This run uses the ASAP7 PDK with modified .lib files. The gates' delay, capacitance and power values were changed, so the results differ from those of the original ASAP7. The other PDK files (.lef, .gds, wire RC) are unchanged.

[config.mk]
export PLATFORM = asap7
export DESIGN_NAME = mutative_port_arbiter
export DESIGN_NICKNAME = d
export VERILOG_FILES = /design/src/rtl/mutative_port_arbiter_pkg.sv /design/src/rtl/mutative_rr_picker.sv /design/src/rtl/mutative_port_arbiter.sv
export SDC_FILE = /design/constraint.sdc
export NUM_CORES = 1
export LEC_CHECK = 0
export ABC_CLOCK_PERIOD_IN_PS = 300
export BC_NLDM_LIB_FILES = /design/modified/asap7sc7p5t_AO_RVT_FF_nldm_211120.lib /design/modified/asap7sc7p5t_INVBUF_RVT_FF_nldm_220122.lib /design/modified/asap7sc7p5t_OA_RVT_FF_nldm_211120.lib /design/modified/asap7sc7p5t_SIMPLE_RVT_FF_nldm_211120.lib /design/modified/asap7sc7p5t_SEQ_RVT_FF_nldm_220123.lib
export BUFFER_PORTS_ARGS = -buffer_cell BUFx2_ASAP7_75t_R
export CAP_MARGIN = 5
export CORE_MARGIN = 1
export CORE_UTILIZATION = 45
export CORNER = BC
export CTS_BUF_LIST = BUFx4_ASAP7_75t_R BUFx8_ASAP7_75t_R BUFx16f_ASAP7_75t_R
export CTS_CLUSTER_DIAMETER = 8
export DETAILED_ROUTE_END_ITERATION = 12
export PLACE_DENSITY = 0.83
export SYNTH_ARGS = -nofsm -noshare
export SYNTH_HDL_FRONTEND = slang
export SYNTH_HIERARCHICAL = 1
export SYNTH_MINIMUM_KEEP_SIZE = 0
export SYNTH_SLANG_ARGS = --single-unit
[constraint.sdc]
# times in ps, capacitances in fF
create_clock -name clk -period 300 [get_ports clk]
set_clock_uncertainty 10 [all_clocks]
set_input_delay 60 -clock clk [delete_from_list [all_inputs] [get_ports clk]]
set_output_delay 60 -clock clk [all_outputs]
set_load 2 [all_outputs]
[src/rtl/mutative_port_arbiter_pkg.sv]
// ============================================================================
// mutative_types : shared state encoding and port count for the port arbiter
// Revision 1.0
// ============================================================================
`default_nettype none
`timescale 1ns/1ps

package mutative_types;

  localparam int ARB_PORTS = 2;

  typedef enum logic [1:0] {
    IDLE  = 2'd0,
    ISSUE = 2'd1,
    WAIT  = 2'd2
  } arb_state_t;

endpackage

`default_nettype wire

[src/rtl/mutative_rr_picker.sv]
// ============================================================================
// mutative_rr_picker : two-input round-robin picker (favours port != last_grant)
// Revision 1.0
// ============================================================================
`default_nettype none
`timescale 1ns/1ps

module mutative_rr_picker
  import mutative_types::*;
(
  input  logic [ARB_PORTS-1:0] pending,
  input  logic                 last_grant,
  output logic                 grant_valid,
  output logic                 grant_idx
);

  always_comb begin
    grant_valid = |pending;
    // A lone requester wins outright; a tie goes to the port not served last.
    grant_idx   = (&pending) ? ~last_grant : pending[1];
  end

endmodule

`default_nettype wire

[src/rtl/mutative_port_arbiter.sv]
// ============================================================================
// mutative_port_arbiter : 2-port round-robin front end for the mutative cache
// Optional grant statistics enabled by macro MUTATIVE_ARB_STATS_EN.
// Revision 1.0
// ============================================================================
`default_nettype none
`timescale 1ns/1ps

module mutative_port_arbiter
  import mutative_types::*;
#(
  parameter int RST_PRIO = 0
) (
  input  logic                           clk,
  input  logic                           rst,
  input  logic [ARB_PORTS-1:0][31:0]     req_addr,
  input  logic [ARB_PORTS-1:0][3:0]      req_rmask,
  input  logic [ARB_PORTS-1:0][3:0]      req_wmask,
  input  logic [ARB_PORTS-1:0][31:0]     req_wdata,
  output logic [ARB_PORTS-1:0][31:0]     req_rdata,
  output logic [ARB_PORTS-1:0]           req_resp,
  output logic [31:0]                    ufp_addr,
  output logic [3:0]                     ufp_rmask,
  output logic [3:0]                     ufp_wmask,
  output logic [31:0]                    ufp_wdata,
  input  logic [31:0]                    ufp_rdata,
  input  logic                           ufp_resp,
  output logic                           busy,
  output logic [ARB_PORTS-1:0][31:0]     grant_cnt
);

  localparam logic c_rst_last = (RST_PRIO == 0) ? 1'b1 : 1'b0;

  arb_state_t state_q, state_d;
  logic       last_q, last_d;
  logic       gnt_q, gnt_d;
  logic [31:0] addr_q, addr_d;
  logic [3:0]  rmask_q, rmask_d;
  logic [3:0]  wmask_q, wmask_d;
  logic [31:0] wdata_q, wdata_d;

  logic [ARB_PORTS-1:0] w_pending;
  logic                 w_pick_valid;
  logic                 w_pick_idx;
  logic                 w_grant;

  always_comb begin
    for (int i = 0; i < ARB_PORTS; i++) begin
      w_pending[i] = (|req_rmask[i]) | (|req_wmask[i]);
    end
  end

  mutative_rr_picker u_picker (
    .pending     (w_pending),
    .last_grant  (last_q),
    .grant_valid (w_pick_valid),
    .grant_idx   (w_pick_idx)
  );

  always_ff @(posedge clk or posedge rst) begin
    if (rst) begin
      state_q <= IDLE;
      last_q  <= c_rst_last;
      gnt_q   <= 1'b0;
      addr_q  <= '0;
      rmask_q <= '0;
      wmask_q <= '0;
      wdata_q <= '0;
    end else begin
      state_q <= state_d;
      last_q  <= last_d;
      gnt_q   <= gnt_d;
      addr_q  <= addr_d;
      rmask_q <= rmask_d;
      wmask_q <= wmask_d;
      wdata_q <= wdata_d;
    end
  end

  always_comb begin
    state_d   = state_q;
    last_d    = last_q;
    gnt_d     = gnt_q;
    addr_d    = addr_q;
    rmask_d   = rmask_q;
    wmask_d   = wmask_q;
    wdata_d   = wdata_q;
    w_grant   = 1'b0;
    ufp_addr  = addr_q;
    ufp_wdata = wdata_q;
    ufp_rmask = '0;
    ufp_wmask = '0;
    req_resp  = '0;
    req_rdata = '0;

    case (state_q)
      IDLE: begin
        if (w_pick_valid) begin
          w_grant = 1'b1;
          gnt_d   = w_pick_idx;
          last_d  = w_pick_idx;
          addr_d  = req_addr[w_pick_idx];
          rmask_d = req_rmask[w_pick_idx];
          wmask_d = req_wmask[w_pick_idx];
          wdata_d = req_wdata[w_pick_idx];
          state_d = ISSUE;
        end
      end
      ISSUE: begin
        // Masks live for this single cycle only; the cache would re-issue otherwise.
        ufp_rmask        = rmask_q;
        ufp_wmask        = wmask_q;
        req_resp[gnt_q]  = ufp_resp;
        req_rdata[gnt_q] = ufp_rdata;
        state_d          = ufp_resp ? IDLE : WAIT;
      end
      WAIT: begin
        req_resp[gnt_q]  = ufp_resp;
        req_rdata[gnt_q] = ufp_rdata;
        if (ufp_resp) state_d = IDLE;
      end
      default: state_d = IDLE;
    endcase
  end

  assign busy = (state_q != IDLE);

`ifdef MUTATIVE_ARB_STATS_EN
  for (genvar i = 0; i < ARB_PORTS; i++) begin : g_stat
    logic [31:0] cnt_q;
    always_ff @(posedge clk or posedge rst) begin
      if (rst) begin
        cnt_q <= '0;
      end else if (w_grant && (gnt_d == 1'(i)) && (cnt_q != 32'hFFFF_FFFF)) begin
        cnt_q <= cnt_q + 32'd1;
      end
    end
    assign grant_cnt[i] = cnt_q;
  end
`else
  assign grant_cnt = '0;
`endif

endmodule

`default_nettype wire

[asap7_excerpts/config.mk]
# Some lines of asap7/config.mk
# The design's config.mk overrides what is set with ?=.
export DONT_USE_CELLS          = *x1p*_ASAP7* *xp*_ASAP7*
export DONT_USE_CELLS          += SDF* ICG*
export IO_PLACER_H             ?= M4
export IO_PLACER_V             ?= M5
export PLACE_DENSITY ?= 0.60
export MIN_ROUTING_LAYER       ?= M2
export MIN_CLK_ROUTING_LAYER   ?= M4
export MAX_ROUTING_LAYER       ?= M7
[asap7_excerpts/tech.lef]
# Some lines of asap7/lef/asap7_tech_1x_201209.lef
LAYER M2
  TYPE ROUTING ;
  DIRECTION HORIZONTAL ;
  WIDTH 0.018 ;
  PITCH 0.045 0.036 ;
END M2
LAYER M3
  TYPE ROUTING ;
  DIRECTION VERTICAL ;
  PITCH 0.036 ;
  WIDTH 0.018 ;
END M3
LAYER M4
  TYPE ROUTING ;
  DIRECTION HORIZONTAL ;
  PITCH 0.048 ;
  WIDTH 0.024 ;
END M4
LAYER M5
  TYPE ROUTING ;
  DIRECTION VERTICAL ;
  PITCH 0.048 ;
  WIDTH 0.024 ;
END M5
LAYER M6
  TYPE ROUTING ;
  DIRECTION HORIZONTAL ;
  PITCH 0.064 ;
  WIDTH 0.032 ;
END M6
LAYER M7
  TYPE ROUTING ;
  DIRECTION VERTICAL ;
  PITCH 0.064 ;
  WIDTH 0.032 ;
  TYPE ROUTING ;
  DIRECTION VERTICAL ;
END M7
# Some lines of asap7/lef/asap7sc7p5t_28_R_1x_220121a.lef
SITE asap7sc7p5t
  CLASS CORE ;
  SIZE 0.054 BY 0.270 ;
END asap7sc7p5t
[asap7_excerpts/setRC.tcl]
# Some lines of asap7/setRC.tcl
# Resistance in kohm and capacitance in fF, per um of wire. Final timing uses extracted values instead.
set_layer_rc -layer M2 -resistance 4.62311E-02 -capacitance 1.84542E-01
set_layer_rc -layer M3 -resistance 3.63251E-02 -capacitance 1.53955E-01
set_layer_rc -layer M4 -resistance 2.03083E-02 -capacitance 1.89434E-01
set_layer_rc -layer M5 -resistance 1.93005E-02 -capacitance 1.71593E-01
set_layer_rc -layer M6 -resistance 1.18619E-02 -capacitance 1.76146E-01
set_layer_rc -layer M7 -resistance 1.25311E-02 -capacitance 1.47030E-01
set_wire_rc -signal -resistance 3.23151E-02 -capacitance 1.73323E-01
set_wire_rc -clock -resistance 5.13971E-02 -capacitance 1.44549E-01
[asap7_excerpts/modified/cells.lib]
/* modified .lib (not the original values) */
/* Excerpt of the modified library that the flow read. It holds, for a selection of cell families,
   the type with the most total area after synthesis of the first run. Some cells of the worst setup
   path after synthesis of the first run are included. Some of that path's arcs have their delay
   table, with only the index points near the path's slews and loads. Of an arc's conditions, only
   those that set its delay on the path are kept. Further tables are examples, with their first few
   index points only. All files have the units and conditions of the first. Other cells, attributes
   and tables are omitted. */
/* /design/modified/asap7sc7p5t_AO_RVT_FF_nldm_211120.lib (modified) */
library (asap7sc7p5t_AO_RVT_FF_nldm_211120) {
  delay_model : table_lookup;
  capacitive_load_unit (1,ff);
  leakage_power_unit : "1pW";
  time_unit : "1ps";
  voltage_unit : "1V";
  nom_voltage : 0.77;
  lu_table_template (delay_template_7x7_x1) {
    variable_1 : input_net_transition;
    variable_2 : total_output_net_capacitance;
  }
  power_lut_template (power_template_7x7_x1) {
    variable_1 : input_transition_time;
    variable_2 : total_output_net_capacitance;
  }
  cell (AOI21x1_ASAP7_75t_R) {
    area : 0.11664;
    leakage_power () {
      value : 36.3567;
    }
    pin (Y) {
      direction : output;
      function : "(!A1 * !B) + (!A2 * !B)";
      timing () {
        related_pin : "B";
        timing_sense : negative_unate;
        timing_type : combinational;
        when : "(A1 * !A2)";
        cell_rise (delay_template_7x7_x1) {
          index_1 ("5, 10, 20");
          index_2 ("0.36, 0.72");
          values ( \
            "5.33161, 6.13514", \
            "6.52052, 7.32612", \
            "8.19469, 9.26988" \
          );
        }
      }
      internal_power () {
        related_pin : "B";
        when : "(!A1 * !A2)";
        rise_power (power_template_7x7_x1) {
          index_1 ("5, 10");
          index_2 ("0.36, 0.72");
          values ( \
            "0.233856, 0.237299", \
            "0.22992, 0.231831" \
          );
        }
      }
    }
    pin (A1) {
      direction : input;
      capacitance : 1.31418;
    }
    pin (A2) {
      direction : input;
      capacitance : 1.15516;
    }
    pin (B) {
      direction : input;
      capacitance : 1.31612;
    }
  }
}
/* /design/modified/asap7sc7p5t_INVBUF_RVT_FF_nldm_220122.lib (modified) */
library (asap7sc7p5t_INVBUF_RVT_FF_nldm_211120) {
  lu_table_template (delay_template_7x7_x1) {
    variable_1 : input_net_transition;
    variable_2 : total_output_net_capacitance;
  }
  cell (BUFx2_ASAP7_75t_R) {
    area : 0.0729;
    leakage_power () {
      value : 72.1922;
    }
    pin (Y) {
      direction : output;
      function : "A";
      timing () {
        related_pin : "A";
        timing_sense : positive_unate;
        timing_type : combinational;
        cell_fall (delay_template_7x7_x1) {
          index_1 ("10, 20");
          index_2 ("2.88, 5.76");
          values ( \
            "18.1074, 22.0829", \
            "21.3984, 25.3767" \
          );
        }
      }
    }
    pin (A) {
      direction : input;
      capacitance : 0.496256;
    }
  }
  cell (INVx1_ASAP7_75t_R) {
    area : 0.04374;
    leakage_power () {
      value : 20.8744;
    }
    pin (Y) {
      direction : output;
      function : "!A";
    }
    pin (A) {
      direction : input;
      capacitance : 0.642693;
    }
  }
  cell (INVx2_ASAP7_75t_R) {
    area : 0.05832;
    pin (Y) {
      direction : output;
      function : "!A";
      timing () {
        related_pin : "A";
        timing_sense : negative_unate;
        timing_type : combinational;
        cell_fall (delay_template_7x7_x1) {
          index_1 ("5, 10, 20");
          index_2 ("2.88, 5.76");
          values ( \
            "5.95624, 9.20554", \
            "7.39225, 10.7103", \
            "9.45182, 13.585" \
          );
        }
      }
    }
    pin (A) {
      direction : input;
      capacitance : 1.24122;
    }
  }
}
/* /design/modified/asap7sc7p5t_OA_RVT_FF_nldm_211120.lib (modified) */
library (asap7sc7p5t_OA_RVT_FF_nldm_211120) {
  lu_table_template (delay_template_7x7_x1) {
    variable_1 : input_net_transition;
    variable_2 : total_output_net_capacitance;
  }
  power_lut_template (power_template_7x7_x1) {
    variable_1 : input_transition_time;
    variable_2 : total_output_net_capacitance;
  }
  cell (OA211x2_ASAP7_75t_R) {
    area : 0.11664;
    leakage_power () {
      value : 78.0077;
    }
    pin (Y) {
      direction : output;
      function : "(A1 * B * C) + (A2 * B * C)";
      timing () {
        related_pin : "B";
        timing_sense : positive_unate;
        timing_type : combinational;
        when : "(A1 * A2 * C)";
        cell_fall (delay_template_7x7_x1) {
          index_1 ("10, 20");
          index_2 ("1.44, 2.88");
          values ( \
            "32.8569, 36.3364", \
            "36.6415, 40.1259" \
          );
        }
      }
      internal_power () {
        related_pin : "C";
        when : "(!A1 * A2 * B)";
        rise_power (power_template_7x7_x1) {
          index_1 ("5, 10, 20");
          index_2 ("1.44, 2.88");
          values ( \
            "0.181403, 0.186145", \
            "0.179721, 0.184303", \
            "0.177633, 0.181504" \
          );
        }
      }
    }
    pin (A1) {
      direction : input;
      capacitance : 0.459991;
    }
    pin (A2) {
      direction : input;
      capacitance : 0.484856;
    }
    pin (B) {
      direction : input;
      capacitance : 0.371464;
    }
    pin (C) {
      direction : input;
      capacitance : 0.380172;
    }
  }
}
/* /design/modified/asap7sc7p5t_SIMPLE_RVT_FF_nldm_211120.lib (modified) */
library (asap7sc7p5t_SIMPLE_RVT_FF_nldm_250407) {
  lu_table_template (delay_template_7x7) {
    variable_1 : input_net_transition;
    variable_2 : total_output_net_capacitance;
  }
  cell (AND2x2_ASAP7_75t_R) {
    area : 0.08748;
    cell_leakage_power : 64.8865;
    leakage_power () {
      value : 64.8865;
    }
    pin (Y) {
      direction : output;
      function : "(A * B)";
      timing () {
        related_pin : "A";
        timing_sense : positive_unate;
        timing_type : combinational;
        cell_rise (delay_template_7x7) {
          index_1 ("5, 10");
          index_2 ("1.44, 2.88");
          values ( \
            "17.0054, 19.9172", \
            "18.1404, 21.0495" \
          );
        }
      }
    }
    pin (A) {
      direction : input;
      capacitance : 0.559872;
    }
    pin (B) {
      direction : input;
      capacitance : 0.571241;
    }
  }
  cell (NAND2x1_ASAP7_75t_R) {
    area : 0.08748;
    cell_leakage_power : 35.0509;
    leakage_power () {
      value : 35.0509;
    }
    pin (Y) {
      direction : output;
      function : "(!A) + (!B)";
    }
    pin (A) {
      direction : input;
      capacitance : 1.12214;
    }
    pin (B) {
      direction : input;
      capacitance : 1.12377;
    }
  }
  cell (NAND3x2_ASAP7_75t_R) {
    area : 0.2916;
    pin (Y) {
      direction : output;
      function : "(!A) + (!B) + (!C)";
      timing () {
        related_pin : "C";
        timing_sense : negative_unate;
        timing_type : combinational;
        cell_rise (delay_template_7x7) {
          index_1 ("10, 20");
          index_2 ("1.44, 2.88");
          values ( \
            "10.6177, 12.4023", \
            "13.4635, 15.2679" \
          );
        }
      }
    }
    pin (A) {
      direction : input;
      capacitance : 3.00674;
    }
    pin (B) {
      direction : input;
      capacitance : 2.93378;
    }
    pin (C) {
      direction : input;
      capacitance : 2.72199;
    }
  }
  cell (NOR2x1_ASAP7_75t_R) {
    area : 0.08748;
    cell_leakage_power : 36.2396;
    leakage_power () {
      value : 36.2396;
    }
    pin (Y) {
      direction : output;
      function : "(!A * !B)";
      timing () {
        related_pin : "A";
        timing_sense : negative_unate;
        timing_type : combinational;
        cell_rise (delay_template_7x7) {
          index_1 ("5, 10, 20");
          index_2 ("0.72, 1.44");
          values ( \
            "8.71783, 11.145", \
            "10.2837, 12.7884", \
            "12.3011, 15.2874" \
          );
        }
      }
    }
    pin (A) {
      direction : input;
      capacitance : 1.27464;
    }
    pin (B) {
      direction : input;
      capacitance : 1.2919;
    }
  }
  cell (OR4x1_ASAP7_75t_R) {
    area : 0.10206;
    pin (Y) {
      direction : output;
      function : "(A) + (B) + (C) + (D)";
      timing () {
        related_pin : "D";
        timing_sense : positive_unate;
        timing_type : combinational;
        cell_fall (delay_template_7x7) {
          index_1 ("5, 10");
          index_2 ("0.72, 1.44, 2.88");
          values ( \
            "33.3754, 37.1452, 43.3114", \
            "34.4168, 38.1839, 44.3435" \
          );
        }
      }
    }
    pin (A) {
      direction : input;
      capacitance : 0.643791;
    }
    pin (B) {
      direction : input;
      capacitance : 0.601372;
    }
    pin (C) {
      direction : input;
      capacitance : 0.600087;
    }
    pin (D) {
      direction : input;
      capacitance : 0.617834;
    }
  }
  cell (OR5x1_ASAP7_75t_R) {
    area : 0.11664;
    cell_leakage_power : 30.2509;
    leakage_power () {
      value : 30.2509;
    }
    pin (Y) {
      direction : output;
      function : "(A) + (B) + (C) + (D) + (E)";
    }
    pin (A) {
      direction : input;
      capacitance : 0.555993;
    }
    pin (B) {
      direction : input;
      capacitance : 0.512028;
    }
    pin (C) {
      direction : input;
      capacitance : 0.510065;
    }
    pin (D) {
      direction : input;
      capacitance : 0.510462;
    }
    pin (E) {
      direction : input;
      capacitance : 0.550416;
    }
  }
  cell (TIEHIx1_ASAP7_75t_R) {
    area : 0.04374;
    cell_leakage_power : 0.345938;
    leakage_power () {
      value : 0.345938;
    }
    pin (H) {
      direction : output;
      function : "1";
    }
  }
  cell (XNOR2x2_ASAP7_75t_R) {
    area : 0.16038;
    cell_leakage_power : 77.1825;
    leakage_power () {
      value : 77.1825;
    }
    pin (Y) {
      direction : output;
      function : "(A * B) + (!A * !B)";
      timing () {
        related_pin : "A";
        timing_sense : non_unate;
        timing_type : combinational;
        cell_rise (delay_template_7x7) {
          index_1 ("5, 10, 20");
          index_2 ("1.44, 2.88, 5.76");
          values ( \
            "17.8324, 19.7823, 23.2832", \
            "18.826, 20.7806, 24.278", \
            "20.5651, 22.5172, 26.0236" \
          );
        }
      }
    }
    pin (A) {
      direction : input;
      capacitance : 1.19046;
    }
    pin (B) {
      direction : input;
      capacitance : 1.11577;
    }
  }
}
/* /design/modified/asap7sc7p5t_SEQ_RVT_FF_nldm_220123.lib (modified) */
library (asap7sc7p5t_SEQ_RVT_FF_nldm_220123) {
  lu_table_template (delay_template_7x7) {
    variable_1 : input_net_transition;
    variable_2 : total_output_net_capacitance;
  }
  power_lut_template (passive_power_template_7x1) {
    variable_1 : input_transition_time;
  }
  cell (DFFASRHQNx1_ASAP7_75t_R) {
    area : 0.37908;
    leakage_power () {
      value : 110.589;
    }
    pin (QN) {
      direction : output;
      function : "IQN";
      timing () {
        related_pin : "CLK";
        timing_sense : non_unate;
        timing_type : rising_edge;
        cell_rise (delay_template_7x7) {
          index_1 ("5, 10");
          index_2 ("0.72, 1.44, 2.88");
          values ( \
            "33.9884, 37.2377, 42.601", \
            "35.3823, 38.6409, 44.0067" \
          );
        }
      }
    }
    pin (CLK) {
      direction : input;
      capacitance : 0.513215;
      internal_power () {
        when : "(!D * !RESETN * !SETN * !QN)";
        rise_power (passive_power_template_7x1) {
          index_1 ("5, 10, 20");
          values ( \
            "0.297705, 0.293397, 0.289225" \
          );
        }
      }
    }
    pin (D) {
      direction : input;
      capacitance : 0.635898;
    }
    pin (RESETN) {
      direction : input;
      capacitance : 0.818967;
    }
    pin (SETN) {
      direction : input;
      capacitance : 1.18775;
    }
    ff (IQN,IQNN) {
      clear : "!SETN";
      clocked_on : "CLK";
      next_state : "!D";
      preset : "!RESETN";
    }
  }
}
Results with the modified .lib:
---- Word-level counts from Yosys, hierarchy flattened ----
Index checks and enable logic that the tools add are counted.
storage, ports and cells
  bits in registers ....................... 76
  bits of input ports ..................... 179
  output and inout port bits .............. 203
  logic and storage cells ................. 52
cells by class
  magnitude comparators ................... 3
  equal/unequal tests ..................... 4
  mux-type cells .......................... 21
  bitwise logic cells ..................... 5
  reductions and logical operators ........ 12
operators by type and width
  cell                                                      number
  2-to-1 mux 32 bit                                         5
  AND 64 bit                                                1
  2-to-1 mux 64 bit                                         1
  demux 32 bit (select 1 bit)                               1
  2-to-1 mux 4 bit                                          6
  OR reduction 4 bit                                        4
  2-to-1 mux 2 bit                                          4
  one-hot mux 2 bit (3 select lines)                        1
  AND reduction 2 bit                                       3
  < comparator 1 x 2 -> 1 bit, second input constant        2
  OR reduction 2 bit                                        2
  AND 2 bit                                                 1
  == test 2 x 1 -> 1 bit, second input constant             1
  == test 2 bit, second input constant                      1
  logical NOT 2 bit                                         1
  2-to-1 mux 1 bit                                          2
  inequality test 2 x 1 -> 1 bit, second input constant     1
  inequality test 2 bit, second input constant              1
  bitwise OR 1 bit                                          2
  nonzero test 2 bit                                        1
  demux 1 bit (select 1 bit)                                1
  greater-or-equal comparator 1 bit, second input constant  1
  logical AND 1 bit                                         1
  NOT 1 bit                                                 1

---- Longest topological paths before layout ----
Gate-level depths: netlist of the first run.
  depth after elaboration ................. 6
  depth in mapped cells ................... 9
  depth with buffers taken out ............ 7

---- Hierarchy ----
The synthesis of the first run kept the hierarchy.
modules (own cells, without submodules)
  module                 times used  cells an instance  area each (um^2)  sequential area each (um^2)
  mutative_port_arbiter  1           625                74.052            28.810
  mutative_rr_picker     1           3                  0.335             0.000

---- Worst setup path after synthesis of the first run ----
No wires, ideal clock.
  path type ............................... input to register
  start point ............................. in req_rmask[3] (netlist bit)
  end point ............................... reg rmask_q[3]
  setup time .............................. 13.8 ps
  arrival time ............................ 260.7 ps
  required time ........................... 276.2 ps
  path slack .............................. 15.4 ps
  cell stages on the path ................. 8
  path buffers ............................ 1
  cell sequence ........................... OR4x1 -> OR5x1 -> OR2x6 -> NAND3x2 -> INVx2 -> BUFx2 -> OA211x2 -> AOI21x1
RTL lines
  element                        RTL line                     source
  from (decl)                    mutative_port_arbiter.sv:17  input logic [ARB_PORTS-1:0][3:0] req_rmask,
  OR reduction 4 bit             mutative_port_arbiter.sv:49  w_pending[i] = (|req_rmask[i]) | (|req_wmask[i]);
  bitwise OR 1 bit               mutative_port_arbiter.sv:49
  net w_pending[0]               mutative_port_arbiter.sv:42  logic [ARB_PORTS-1:0] w_pending;
  OR reduction 2 bit             mutative_rr_picker.sv:18     grant_valid = |pending;
  net w_pick_valid               mutative_port_arbiter.sv:43  logic w_pick_valid;
  AND reduction 2 bit (no line)  n/a
  to (signal assigned)           mutative_port_arbiter.sv:74  rmask_q <= rmask_d;
  to (decl)                      mutative_port_arbiter.sv:38  logic [3:0] rmask_q, rmask_d;
The timed path passes the listed nets, and every way through them passes these cells. The select of a mux whose other input is x is not followed.
A chain may end at the register's enable or synchronous reset.

---- Worst setup path in the final report of the first run ----
  start point ............................. reg state_q[1]
  end point ............................... out req_resp[1]
between the ends
  word-level cells in the longest chain between the ends .. 3
RTL lines
  element                                                         RTL line                     source
  from (decl)                                                     mutative_port_arbiter.sv:34  arb_state_t state_q, state_d;
  from (signal assigned)                                          mutative_port_arbiter.sv:70  state_q <= state_d;
  == test 2 bit / == test 2 x 1 -> 1 bit (equally long branches)  mutative_port_arbiter.sv:96  case (state_q)
  OR reduction 2 bit (no line) *                                  n/a
  2-to-1 mux 2 bit *                                              n/a
  to (decl)                                                       mutative_port_arbiter.sv:21  output logic [ARB_PORTS-1:0] req_resp,
Mark *: on every way between the ends. The rest lies on a longest branch, timed or not.

---- The excerpt's cells in the synthesized netlist of the first run ----
cells by type
  library cell     number  area of all instances (um^2)
  DFFASRHQNx1      76      28.810
  AOI21x1          75      8.748
  OA211x2          72      8.398
  BUFx2            92      6.707
  NAND2x1          74      6.474
  INVx1            141     6.167
  AND2x2           66      5.774
  NOR2x1           10      0.875
  NAND3x2          1       0.292
  OR5x1            2       0.233
  OR4x1            2       0.204
  XNOR2x2          1       0.160
  INVx2            1       0.058
  TIEHIx1          1       0.044
  other types (5)  14      1.443
  total            628     74.387

---- Slew, load and delay along the worst setup path after synthesis of the first run ----
No wires, ideal clock.
start of the path
  path type ............................... input to register
  input arrival ........................... 60.0 ps
arc by arc
  library cell  timing arc  edges         input transition (ps)  fanout  load capacitance (fF)  arc delay (ps)  arrival at the output (ps)
  OR4x1         D to Y      fall to fall  0.0                    1       0.55                   31.4            91.4
  OR5x1         E to Y      fall to fall  11.8                   2       2.40                   51.4            142.8
  OR2x6         A to Y      fall to fall  26.5                   1       2.62                   31.8            174.6
  NAND3x2       C to Y      fall to rise  10.7                   4       2.73                   12.4            187.0
  INVx2         A to Y      rise to fall  18.2                   10      4.67                   11.6            198.6
  BUFx2         A to Y      fall to fall  14.7                   10      3.66                   20.7            219.3
  OA211x2       B to Y      fall to fall  13.0                   1       1.31                   33.7            253.0
  AOI21x1       B to Y      fall to rise  13.2                   1       0.64                   7.7             260.7
at the end point
  arrival time ............................ 260.7 ps
  required time ........................... 276.2 ps
  path slack .............................. 15.4 ps

Results with the modified .lib:
==> flow_summary_export.csv, run 1 <==
group,metric,value,unit
outcome,outcome,"complete, no violations",
floorplan,dieArea,220.7,um2
min_path,min_to,"state_q[1]$_DFFE_PP0P_",
place,place.gp.congestion,0.5876,
floorplan,num_rows,47,
layout,final_common_cell,"BUFx2",
place,io_buffers,317,
detailed_routing,drtIter0Drc,146,
worst_setup_path,cp-start-kind,"register",
floorplan,fp.dieH,14.86,um
global_route,gr-usage-all-layers,10.87,%
layout,antenna_cells,0,
detailed_routing,dr_wl_m3,879,um
power,clkPwrFrac,9.3,%
clock_network,cts_buffer_depth,2,
min_path,hp-class,"in -> reg",
clock_network,clock_latency,49,ps
sta,setup_viol,0,
floorplan,num_io_pins,382,
worst_setup_path,critPathCaptureType,"output pin",
floorplan,start_util,45.80,%
worst_setup_path,crit_fanout,33,
worst_setup_path,critical_path_class,"reg -> out",
sta,tightest_slew,116.6,ps
detailed_routing,wl_m4,303,um
min_path,hold_path_depth,2,
synth,yosys.cell_types.count,19,
layout,final_cell_mix,"316 x BUFx2, 140 x INVx1, 76 x DFFASRHQNx1, 76 x TIEHIx1, 75 x AOI21x1",
layout,fillers,946,
layout,fin_area,103.6,um2
sta,rsz0062_at_grt,"true",
min_path,min_from,"ufp_resp",
power,p_sw,1321,uW
worst_setup_path,crit_arrival,223,ps
layout,drive_above_1_share,49.22,%
clock_network,cts_setup_buffers,0,
synth,ys_seq_area_share,38.73,%
detailed_routing,drc,0,
layout,layout.nets,1196,
sta,slew_viol_final,0,
sta,fmax,3411,MHz
sta,hold_viol_final,0,
worst_setup_path,reg2regPathDepth,6,
clock_network,clkTransAtPathRegs,19,ps
synth,ys_seq_elements,76,
detailed_routing,wl_m2,615,um
layout,postLayoutCoreUtil,63.79,%
detailed_routing,drt-pass1-iter-count,4,
clock_network,root_buffer,"BUFx4",
worst_setup_path,cp.required,230,ps
sta,finalCriticalPeriod,293.2,ps
synth,syn_avg_cell_area,0.1185,um2
clock_network,clock_sinks,76,
synth,netlist_area,74.39,um2
global_route,grt_max_degree,39,
global_route,overflow,0,
floorplan,die_w,14.86,um
detailed_routing,wl,1986,um
global_route,grt_pass1_wl,3083,um
synth,netlist_instances,628,
sta,relSlewSlack,63.56,%
place,dp_hpwl,1710,um
detailed_routing,routedWlPerCell,1.780,um
synth,yosysWarningCount,33,
power,p_leak,0.03595,uW
detailed_routing,via_per_inst,5.739,
power,pwr-share-comb,61.4,%
global_route,grt_pass1_vias,6152,
power,intPower,1409,uW
sta,fin_crit_sh,97.73,%
clock_network,htreeDepth,3,
worst_setup_path,cp-startpoint,"state_q[1]$_DFFE_PP0P_",
power,power_density,26340,mW/mm2
clock_network,cts_buffers,9,
worst_setup_path,rrSetupSlack,107,ps
power,peakVddDrop,7.176,mV
detailed_routing,ant_nets,0,
power,seq_power_share,29.4,%
detailed_routing,vias,6405,
worst_setup_path,r2r-start,"state_q[1]$_DFFE_PP0P_",
run,maxCapViolCount,0,
clock_network,cts_tree,"built",
layout,area_delta_synth_final,39.28,%
floorplan,core,162.4,um2
worst_setup_path,worst_r2r_endpoint,"ufp_addr[4]$_DFFE_PP0P_",
power,swShare,48.39,%
place,place_area,101.5,um2
power groups by stage:
stage	logic [uW]	clock network, uW	registers [uW]
3_3_place_gp	1670	0	810
5_1_grt	1770	267	815
6_report	1680	253	801
2_1_floorplan	1250	0	798
3_5_place_dp	1690	0	813
4_1_cts	1690	256	802
area by class of cell:
type	instances	area (um2)	area share (%)
clock buffers	12	1.662	1.604
clock inverters	4	0.3353	0.3237
inverters	142	6.240	6.023
multi-input cells	306	31.62	30.52
flip-flops and latches	76	28.81	27.81
well taps	94	2.741	2.646
tie cells	140	6.124	5.911
repair buffers	342	26.07	25.16
flip-flops by register name (all words and copies together) (netlist names):
register   count
gnt_q          1
wmask_q        4
state_q        2
last_q         1
ufp_wdata     32
ufp_addr      32
rmask_q        4
routing by layer:
metal	global-route usage [%]	up-vias	part of all wire, %
M1	-	2508	-
M2	21.13	3182	31
M3	20.08	512	44
M4	6.275	203	15
M5	6.458	0	9.4
M6	0	0	0
M7	0	-	0
worst max-delay path by stage:
stage	endpoint	slack (ps)	cells after the start
detailed placement	ufp_addr[4]$_DFFE_PP0P_	-8	9
finish	req_resp[1]	7	4
floorplan	rmask_q[3]$_DFFE_PP0P_	15	8
CTS	req_resp[1]	6	4
global placement	ufp_wdata[26]$_DFFE_PP0P_	-5	9
global route	req_resp[1]	-2	4
worst max-delay path: stages (launching register included):
cell and delay, ps:
DFFASRHQNx1 44, XNOR2x2 31, NOR2x2 47, AND2x2 32
BUFx2 17
per-stage QoR:
step                      worst slack (ps)  cells  TNS, ps  hold slack, ps  power [uW]
final                                6.819   1116        0           13.69        2729
after global routing                -1.857   1116   -5.237           12.12        2853
after CTS                            5.556   1116        0           12.13        2745
after detailed placement            -8.346   1100   -330.5           24.90        2499
after global placement              -4.583   1100   -145.8           24.59        2478
after floorplan                      15.43    766        0           23.91        2045
logic make-up (layout without fill, tap and decap cells):
family	count (synthesis)	in the layout	synth area share [%]
compound gates	147	147	23.05
simple gates	158	158	19.25
xor+xnor	1	1	0.2156
other cells	2	140	0.1176
buf+inv	244	500	18.64
flops	76	76	38.73
synth_stat cells:
master         n  area (um2)
BUFx6f         1      0.1458
OA211x2       72       8.398
INVx2          1     0.05832
NAND3x2        1      0.2916
BUFx3          9      0.7873
OR2x6          1      0.1750
OR5x1          2      0.2333
TIEHIx1        1     0.04374
OR4x1          2      0.2041
AND2x2        66       5.774
NOR2x1        10      0.8748
XNOR2x2        1      0.1604
NAND2x1       74       6.474
NOR2x2         2      0.2916
AOI21x1       75       8.748
BUFx2         92       6.707
INVx1        141       6.167
DFFASRHQNx1   76       28.81
TIELOx1        1     0.04374
what timing repair did:
action                                  CTS  global route
hold buffers                              0             0
endpoints found under the setup margin    0            51
resized for setup                         0             2
No activity file was read; power rests on OpenSTA's default activity.
==> inputs of run 2 (changes only) <==
--- a/config.mk
+++ b/config.mk
@@ -15,9 +15,10 @@
 export CTS_BUF_LIST = BUFx4_ASAP7_75t_R BUFx8_ASAP7_75t_R BUFx16f_ASAP7_75t_R
 export CTS_CLUSTER_DIAMETER = 8
 export DETAILED_ROUTE_END_ITERATION = 12
-export PLACE_DENSITY = 0.83
+export PLACE_DENSITY = 0.82
 export SYNTH_ARGS = -nofsm -noshare
 export SYNTH_HDL_FRONTEND = slang
 export SYNTH_HIERARCHICAL = 1
 export SYNTH_MINIMUM_KEEP_SIZE = 0
 export SYNTH_SLANG_ARGS = --single-unit
+export TNS_END_PERCENT = 30
Results with the modified .lib:
==> flow_summary_export.csv, run 2 (synthesis results as in run 1) <==
group,metric,value,unit
outcome,outcome,"complete, no violations",
power,pwr-share-comb,63.1,%
detailed_routing,drt-pass1-iter-count,3,
floorplan,fp.dieH,14.86,um
detailed_routing,wl,2029,um
place,place.gp.congestion,0.5612,
layout,final_common_cell,"BUFx2",
global_route,gr-usage-all-layers,10.98,%
power,power.total,2712,uW
detailed_routing,dr_wl_m3,919,um
sta,hold_viol_final,0,
sta,fin_crit_sh,97.91,%
worst_setup_path,cp_num_buf_inv,2,
sta,rsz0062_at_grt,"true",
layout,final_cell_mix,"317 x BUFx2, 140 x INVx1, 76 x DFFASRHQNx1, 76 x TIEHIx1, 75 x AOI21x1",
layout,layout.nets,1204,
detailed_routing,wl_m4,298,um
worst_setup_path,crit_chain,"INVx1 -> NOR2x2 -> AND2x2 -> BUFx2",
detailed_routing,wl_m2,625,um
clock_network,cts_buffer_depth,2,
place,io_buffers,317,
power,seq_power_share,29.6,%
worst_setup_path,cpPeakStageDelay,54,ps
worst_setup_path,crit_slowest_cell,"DFFASRHQNx1",
sta,slew_viol_final,0,
clock_network,clkTransAtPathRegs,18,ps
sta,relSlewSlack,67.42,%
worst_setup_path,critical_path_class,"reg -> out",
layout,area_delta_synth_final,39.79,%
run,maxCapViolCount,0,
global_route,grt_max_degree,46,
min_path,hp-class,"in -> reg",
worst_setup_path,crit_fanout,33,
worst_setup_path,cp-start-kind,"register",
layout,drive_above_1_share,49.61,%
clock_network,cts_buffers,9,
global_route,grt_pass1_wl,3136,um
clock_network,cts_tree,"built",
clock_network,holdBufCountCts,0,
global_route,grt_pass1_vias,6194,
clock_network,clock_sinks,76,
clock_network,root_buffer,"BUFx4",
floorplan,core,162.4,um2
sta,finalCriticalPeriod,293.7,ps
clock_network,cts_setup_buffers,0,
global_route,overflow,0,
power,power_density,26080,mW/mm2
global_route,m3_usage,20.46,%
detailed_routing,vias,6526,
worst_setup_path,critPathCaptureType,"output pin",
floorplan,num_io_pins,382,
detailed_routing,ant_nets,0,
power,swShare,48.76,%
floorplan,dieArea,220.7,um2
layout,antenna_cells,0,
detailed_routing,drtIter0Drc,134,
detailed_routing,routedWlPerCell,1.805,um
clock_network,clock_latency,49,ps
worst_setup_path,cp.required,230,ps
sta,tns,0,ps
global_route,top_usage_layer,"M2",
worst_setup_path,path_delay_family,"simple AND/OR/NAND/NOR gates",
floorplan,num_rows,47,
detailed_routing,drc,0,
power,peakVddDrop,7.796,mV
sta,fmax,3405,MHz
detailed_routing,via_per_inst,5.806,
sta,tightest_slew,104.3,ps
global_route,use_m2,21.35,%
worst_setup_path,crit_arrival,224,ps
clock_network,htreeDepth,3,
power,intPower,1390,uW
power,p_leak,0.03603,uW
clock_network,ctsResizeCount,0,
global_route,use_m4,6.240,%
sta,setup_viol,0,
power,clkPwrFrac,7.3,%
floorplan,start_util,45.80,%
floorplan,die_w,14.86,um
place,dp_hpwl,1739,um
power,p_sw,1322,uW
## run 2: changes by cell type in the layout (fill, tap and decap cells not counted)
| cell | delta |
|---|---|
| INVx5 | -1 |
| BUFx2 | +1 |
| INVx2 | +4 |
| BUFx16f | -2 |
| INVx4 | -1 |
| BUFx6f | +5 |
| BUFx3 | +2 |
## run 2: routing by layer
metal  vias up  share of wire, %
M7           -                 0
M6           0                 0
M5           0               9.2
M4         197                15
M3         551                45
M2        3254                31
M1        2524                 -
## run 2: stage by stage
stage               cell area (um2)  utilization [%]  hold slack [ps]  setup WS (ps)  std cells
finish                        104.0            64.03            14.64          6.272       1124
global route                  104.0            64.03            12.27         -2.662       1124
CTS                           104.0            64.03            13.40          5.222       1124
detailed placement            102.6            63.17            24.94        -0.5678       1108
global placement              102.6            63.17            24.67         0.4416       1108
floorplan                     80.42                -            23.91          15.43        766
## run 2: final timing paths
path                                                start                         to  slack [ps]  cells past startpoint
worst min-delay path                             ufp_resp     state_q[1]$_DFFE_PP0P_          15                      2
max in group asynchronous                             rst  ufp_wdata[15]$_DFFE_PP0P_         192                      3
min in group asynchronous                             rst  ufp_wdata[18]$_DFFE_PP0P_          18                      2
worst min register to register  ufp_wdata[13]$_DFFE_PP0P_  ufp_wdata[13]$_DFFE_PP0P_          25                      1
worst max-delay path                    gnt_q$_DFFE_PP0P_              req_rdata[12]           6                      4
worst max register to register     state_q[0]$_DFFE_PP0P_   ufp_addr[14]$_DFFE_PP0P_         117                      6
## run 2: area by class of cell
cell class	count	area, um2
Multi-Input combinational cell	306	31.62
Inverter	142	6.240
Tie cell	140	6.124
Fill cell	940	58.42
Tap cell	94	2.741
Timing Repair Buffer	350	27.05
Clock inverter	6	0.3791
Sequential cell	76	28.81
Clock buffer	10	1.021
## run 2: power groups by stage
stage / clock [uW] / sequential [uW] / combinational, uW
floorplan: 0 / 798 / 1250
global placement: 0 / 812 / 1710
detailed placement: 0 / 814 / 1720
CTS: 204 / 803 / 1730
global route: 215 / 816 / 1800
finish: 199 / 802 / 1710
==> inputs of run 3 (changes only) <==
--- a/config.mk
+++ b/config.mk
@@ -10,12 +10,13 @@
 export BUFFER_PORTS_ARGS = -buffer_cell BUFx2_ASAP7_75t_R
 export CAP_MARGIN = 5
 export CORE_MARGIN = 1
-export CORE_UTILIZATION = 45
+export CORE_UTILIZATION = 35
 export CORNER = BC
 export CTS_BUF_LIST = BUFx4_ASAP7_75t_R BUFx8_ASAP7_75t_R BUFx16f_ASAP7_75t_R
 export CTS_CLUSTER_DIAMETER = 8
 export DETAILED_ROUTE_END_ITERATION = 12
-export PLACE_DENSITY = 0.82
+export PLACE_DENSITY = 0.67
+export REMOVE_ABC_BUFFERS = 1
 export SYNTH_ARGS = -nofsm -noshare
 export SYNTH_HDL_FRONTEND = slang
 export SYNTH_HIERARCHICAL = 1
Results with the modified .lib:
==> flow_summary_export.csv, run 3 (synthesis results as in run 1) <==
group,metric,value,unit
outcome,outcome,"complete, no violations",
power,p_sw,1336,uW
place,place.gp.congestion,0.5398,
sta,holdWs,16.34,ps
global_route,overflow,0,
power,power_density,26100,mW/mm2
clock_network,cts_tree,"built",
power,clkPwrFrac,8.3,%
detailed_routing,drtIter0Drc,115,
layout,final_common_cell,"BUFx2",
sta,rsz0062_at_grt,"false",
detailed_routing,ant_nets,0,
clock_network,clock_latency,49,ps
layout,area_delta_synth_final,41.18,%
place,dp_hpwl,1749,um
layout,layout.nets,1207,
place,place_area,102.8,um2
layout,postLayoutCoreUtil,50.52,%
detailed_routing,wl_m2,715,um
worst_setup_path,cpPeakStageDelay,49,ps
worst_setup_path,crit_chain,"XNOR2x2 -> NOR2x2 -> BUFx6f -> AND2x2 -> BUFx2",
run,maxCapViolCount,0,
clock_network,clock_sinks,76,
worst_setup_path,path_delay_family,"flip-flops",
worst_setup_path,cp-start-kind,"register",
clock_network,root_buffer,"BUFx4",
detailed_routing,dr_wl_m3,864,um
sta,setup_viol,0,
worst_setup_path,cp_num_buf_inv,2,
clock_network,clkTransAtPathRegs,19,ps
clock_network,cts_buffer_depth,2,
detailed_routing,wl_m4,363,um
worst_setup_path,critPathCaptureType,"output pin",
clock_network,htreeDepth,3,
min_path,hp-class,"in -> reg",
power,seq_power_share,29.4,%
sta,fmax,3536,MHz
layout,final_cell_mix,"317 x BUFx2, 140 x INVx1, 76 x DFFASRHQNx1, 76 x TIEHIx1, 75 x AOI21x1",
layout,fin_area,105.0,um2
clock_network,ctsResizeCount,0,
power,p_leak,0.03638,uW
sta,fin_crit_sh,94.28,%
worst_setup_path,crit_slowest_cell,"DFFASRHQNx1",
power,peakVddDrop,6.741,mV
sta,slew_viol_final,0,
worst_setup_path,crit_fanout,33,
global_route,grt_max_degree,38,
detailed_routing,drt-pass1-iter-count,3,
power,pwr-share-comb,62.3,%
floorplan,start_util,35.79,%
clock_network,cts_buffers,9,
sta,tightest_slew,117.2,ps
global_route,grt_pass1_vias,6200,
floorplan,dieArea,274.8,um2
floorplan,fp.dieH,16.58,um
global_route,grt_pass1_wl,3234,um
worst_setup_path,cp.required,230,ps
worst_setup_path,crit_arrival,213,ps
layout,antenna_cells,0,
sta,relSlewSlack,63.38,%
sta,worst_slack,17.17,ps
sta,finalCriticalPeriod,282.8,ps
detailed_routing,routedWlPerCell,1.824,um
power,intPower,1405,uW
floorplan,core,207.9,um2
sta,hold_viol_final,0,
layout,drive_above_1_share,49.76,%
floorplan,die_w,16.58,um
detailed_routing,drc,0,
floorplan,num_rows,53,
detailed_routing,via_per_inst,5.672,
place,pre_cts_slack,-15.56,ps
detailed_routing,vias,6460,
power,swShare,48.75,%
detailed_routing,wl,2078,um
worst_setup_path,critical_path_class,"reg -> out",
floorplan,num_io_pins,382,
global_route,gr-usage-all-layers,9.112,%
place,io_buffers,317,
[run 3: cell types whose count changed in the layout (fill, tap and decap cells not counted), sizes merged]
cell     previous run  this run
BUF               360       363
CKINVDC             0         1
INV               148       147
[run 3: cell type report]
class	count	area [um2]
Tie cell	140	6.124
Sequential cell	76	28.81
Clock inverter	6	0.6415
Clock buffer	10	1.239
Timing Repair Buffer	353	27.25
Tap cell	106	3.091
Inverter	142	6.240
Multi-Input combinational cell	306	31.62
Fill cell	1190	102.8
[run 3: power groups by stage]
stage          clock, uW  combinational (uW)  sequential [uW]
6_report             227                1710              805
5_1_grt              242                1810              819
4_1_cts              233                1710              812
3_5_place_dp           0                1710              821
3_3_place_gp           0                1700              820
2_1_floorplan          0                1250              802
[run 3: metal layers]
| metal | track usage (%) | part of all wire [%] | vias to the layer above |
|---|---|---|---|
| M2 | 19.10 | 34 | 3231 |
| M7 | 0 | 0 | - |
| M6 | 0 | 0 | 0 |
| M4 | 6.612 | 17 | 161 |
| M3 | 15.64 | 42 | 537 |
| M1 | - | - | 2531 |
| M5 | 4.093 | 6.4 | 0 |
[run 3: path summary, 6_finish.rpt]
kind	cells past startpoint	slack, ps	endpoint	from
max	5	17	req_rdata[12]	state_q[1]$_DFFE_PP0P_
min	2	16	state_q[1]$_DFFE_PP0P_	ufp_resp
max reg2reg	6	109	ufp_addr[20]$_DFFE_PP0P_	state_q[0]$_DFFE_PP0P_
min reg2reg	1	25	ufp_wdata[18]$_DFFE_PP0P_	ufp_wdata[18]$_DFFE_PP0P_
max in group asynchronous	3	178	ufp_wdata[14]$_DFFE_PP0P_	rst
min in group asynchronous	2	25	ufp_wdata[10]$_DFFE_PP0P_	rst
[run 3: stage by stage]
stage                     setup TNS, ps  cells  total power (uW)
after floorplan                  -13954    664              2050
after global placement           -634.6   1119              2523
after detailed placement         -779.3   1119              2536
after CTS                             0   1135              2760
after global routing                  0   1139              2873
final                                 0   1139              2741
[run 3: what timing repair did]
action	4_1_cts	5_1_grt
setup endpoints to repair	0	25
hold buffers	0	0
setup buffers	0	4
endpoints found under the hold margin	0	0
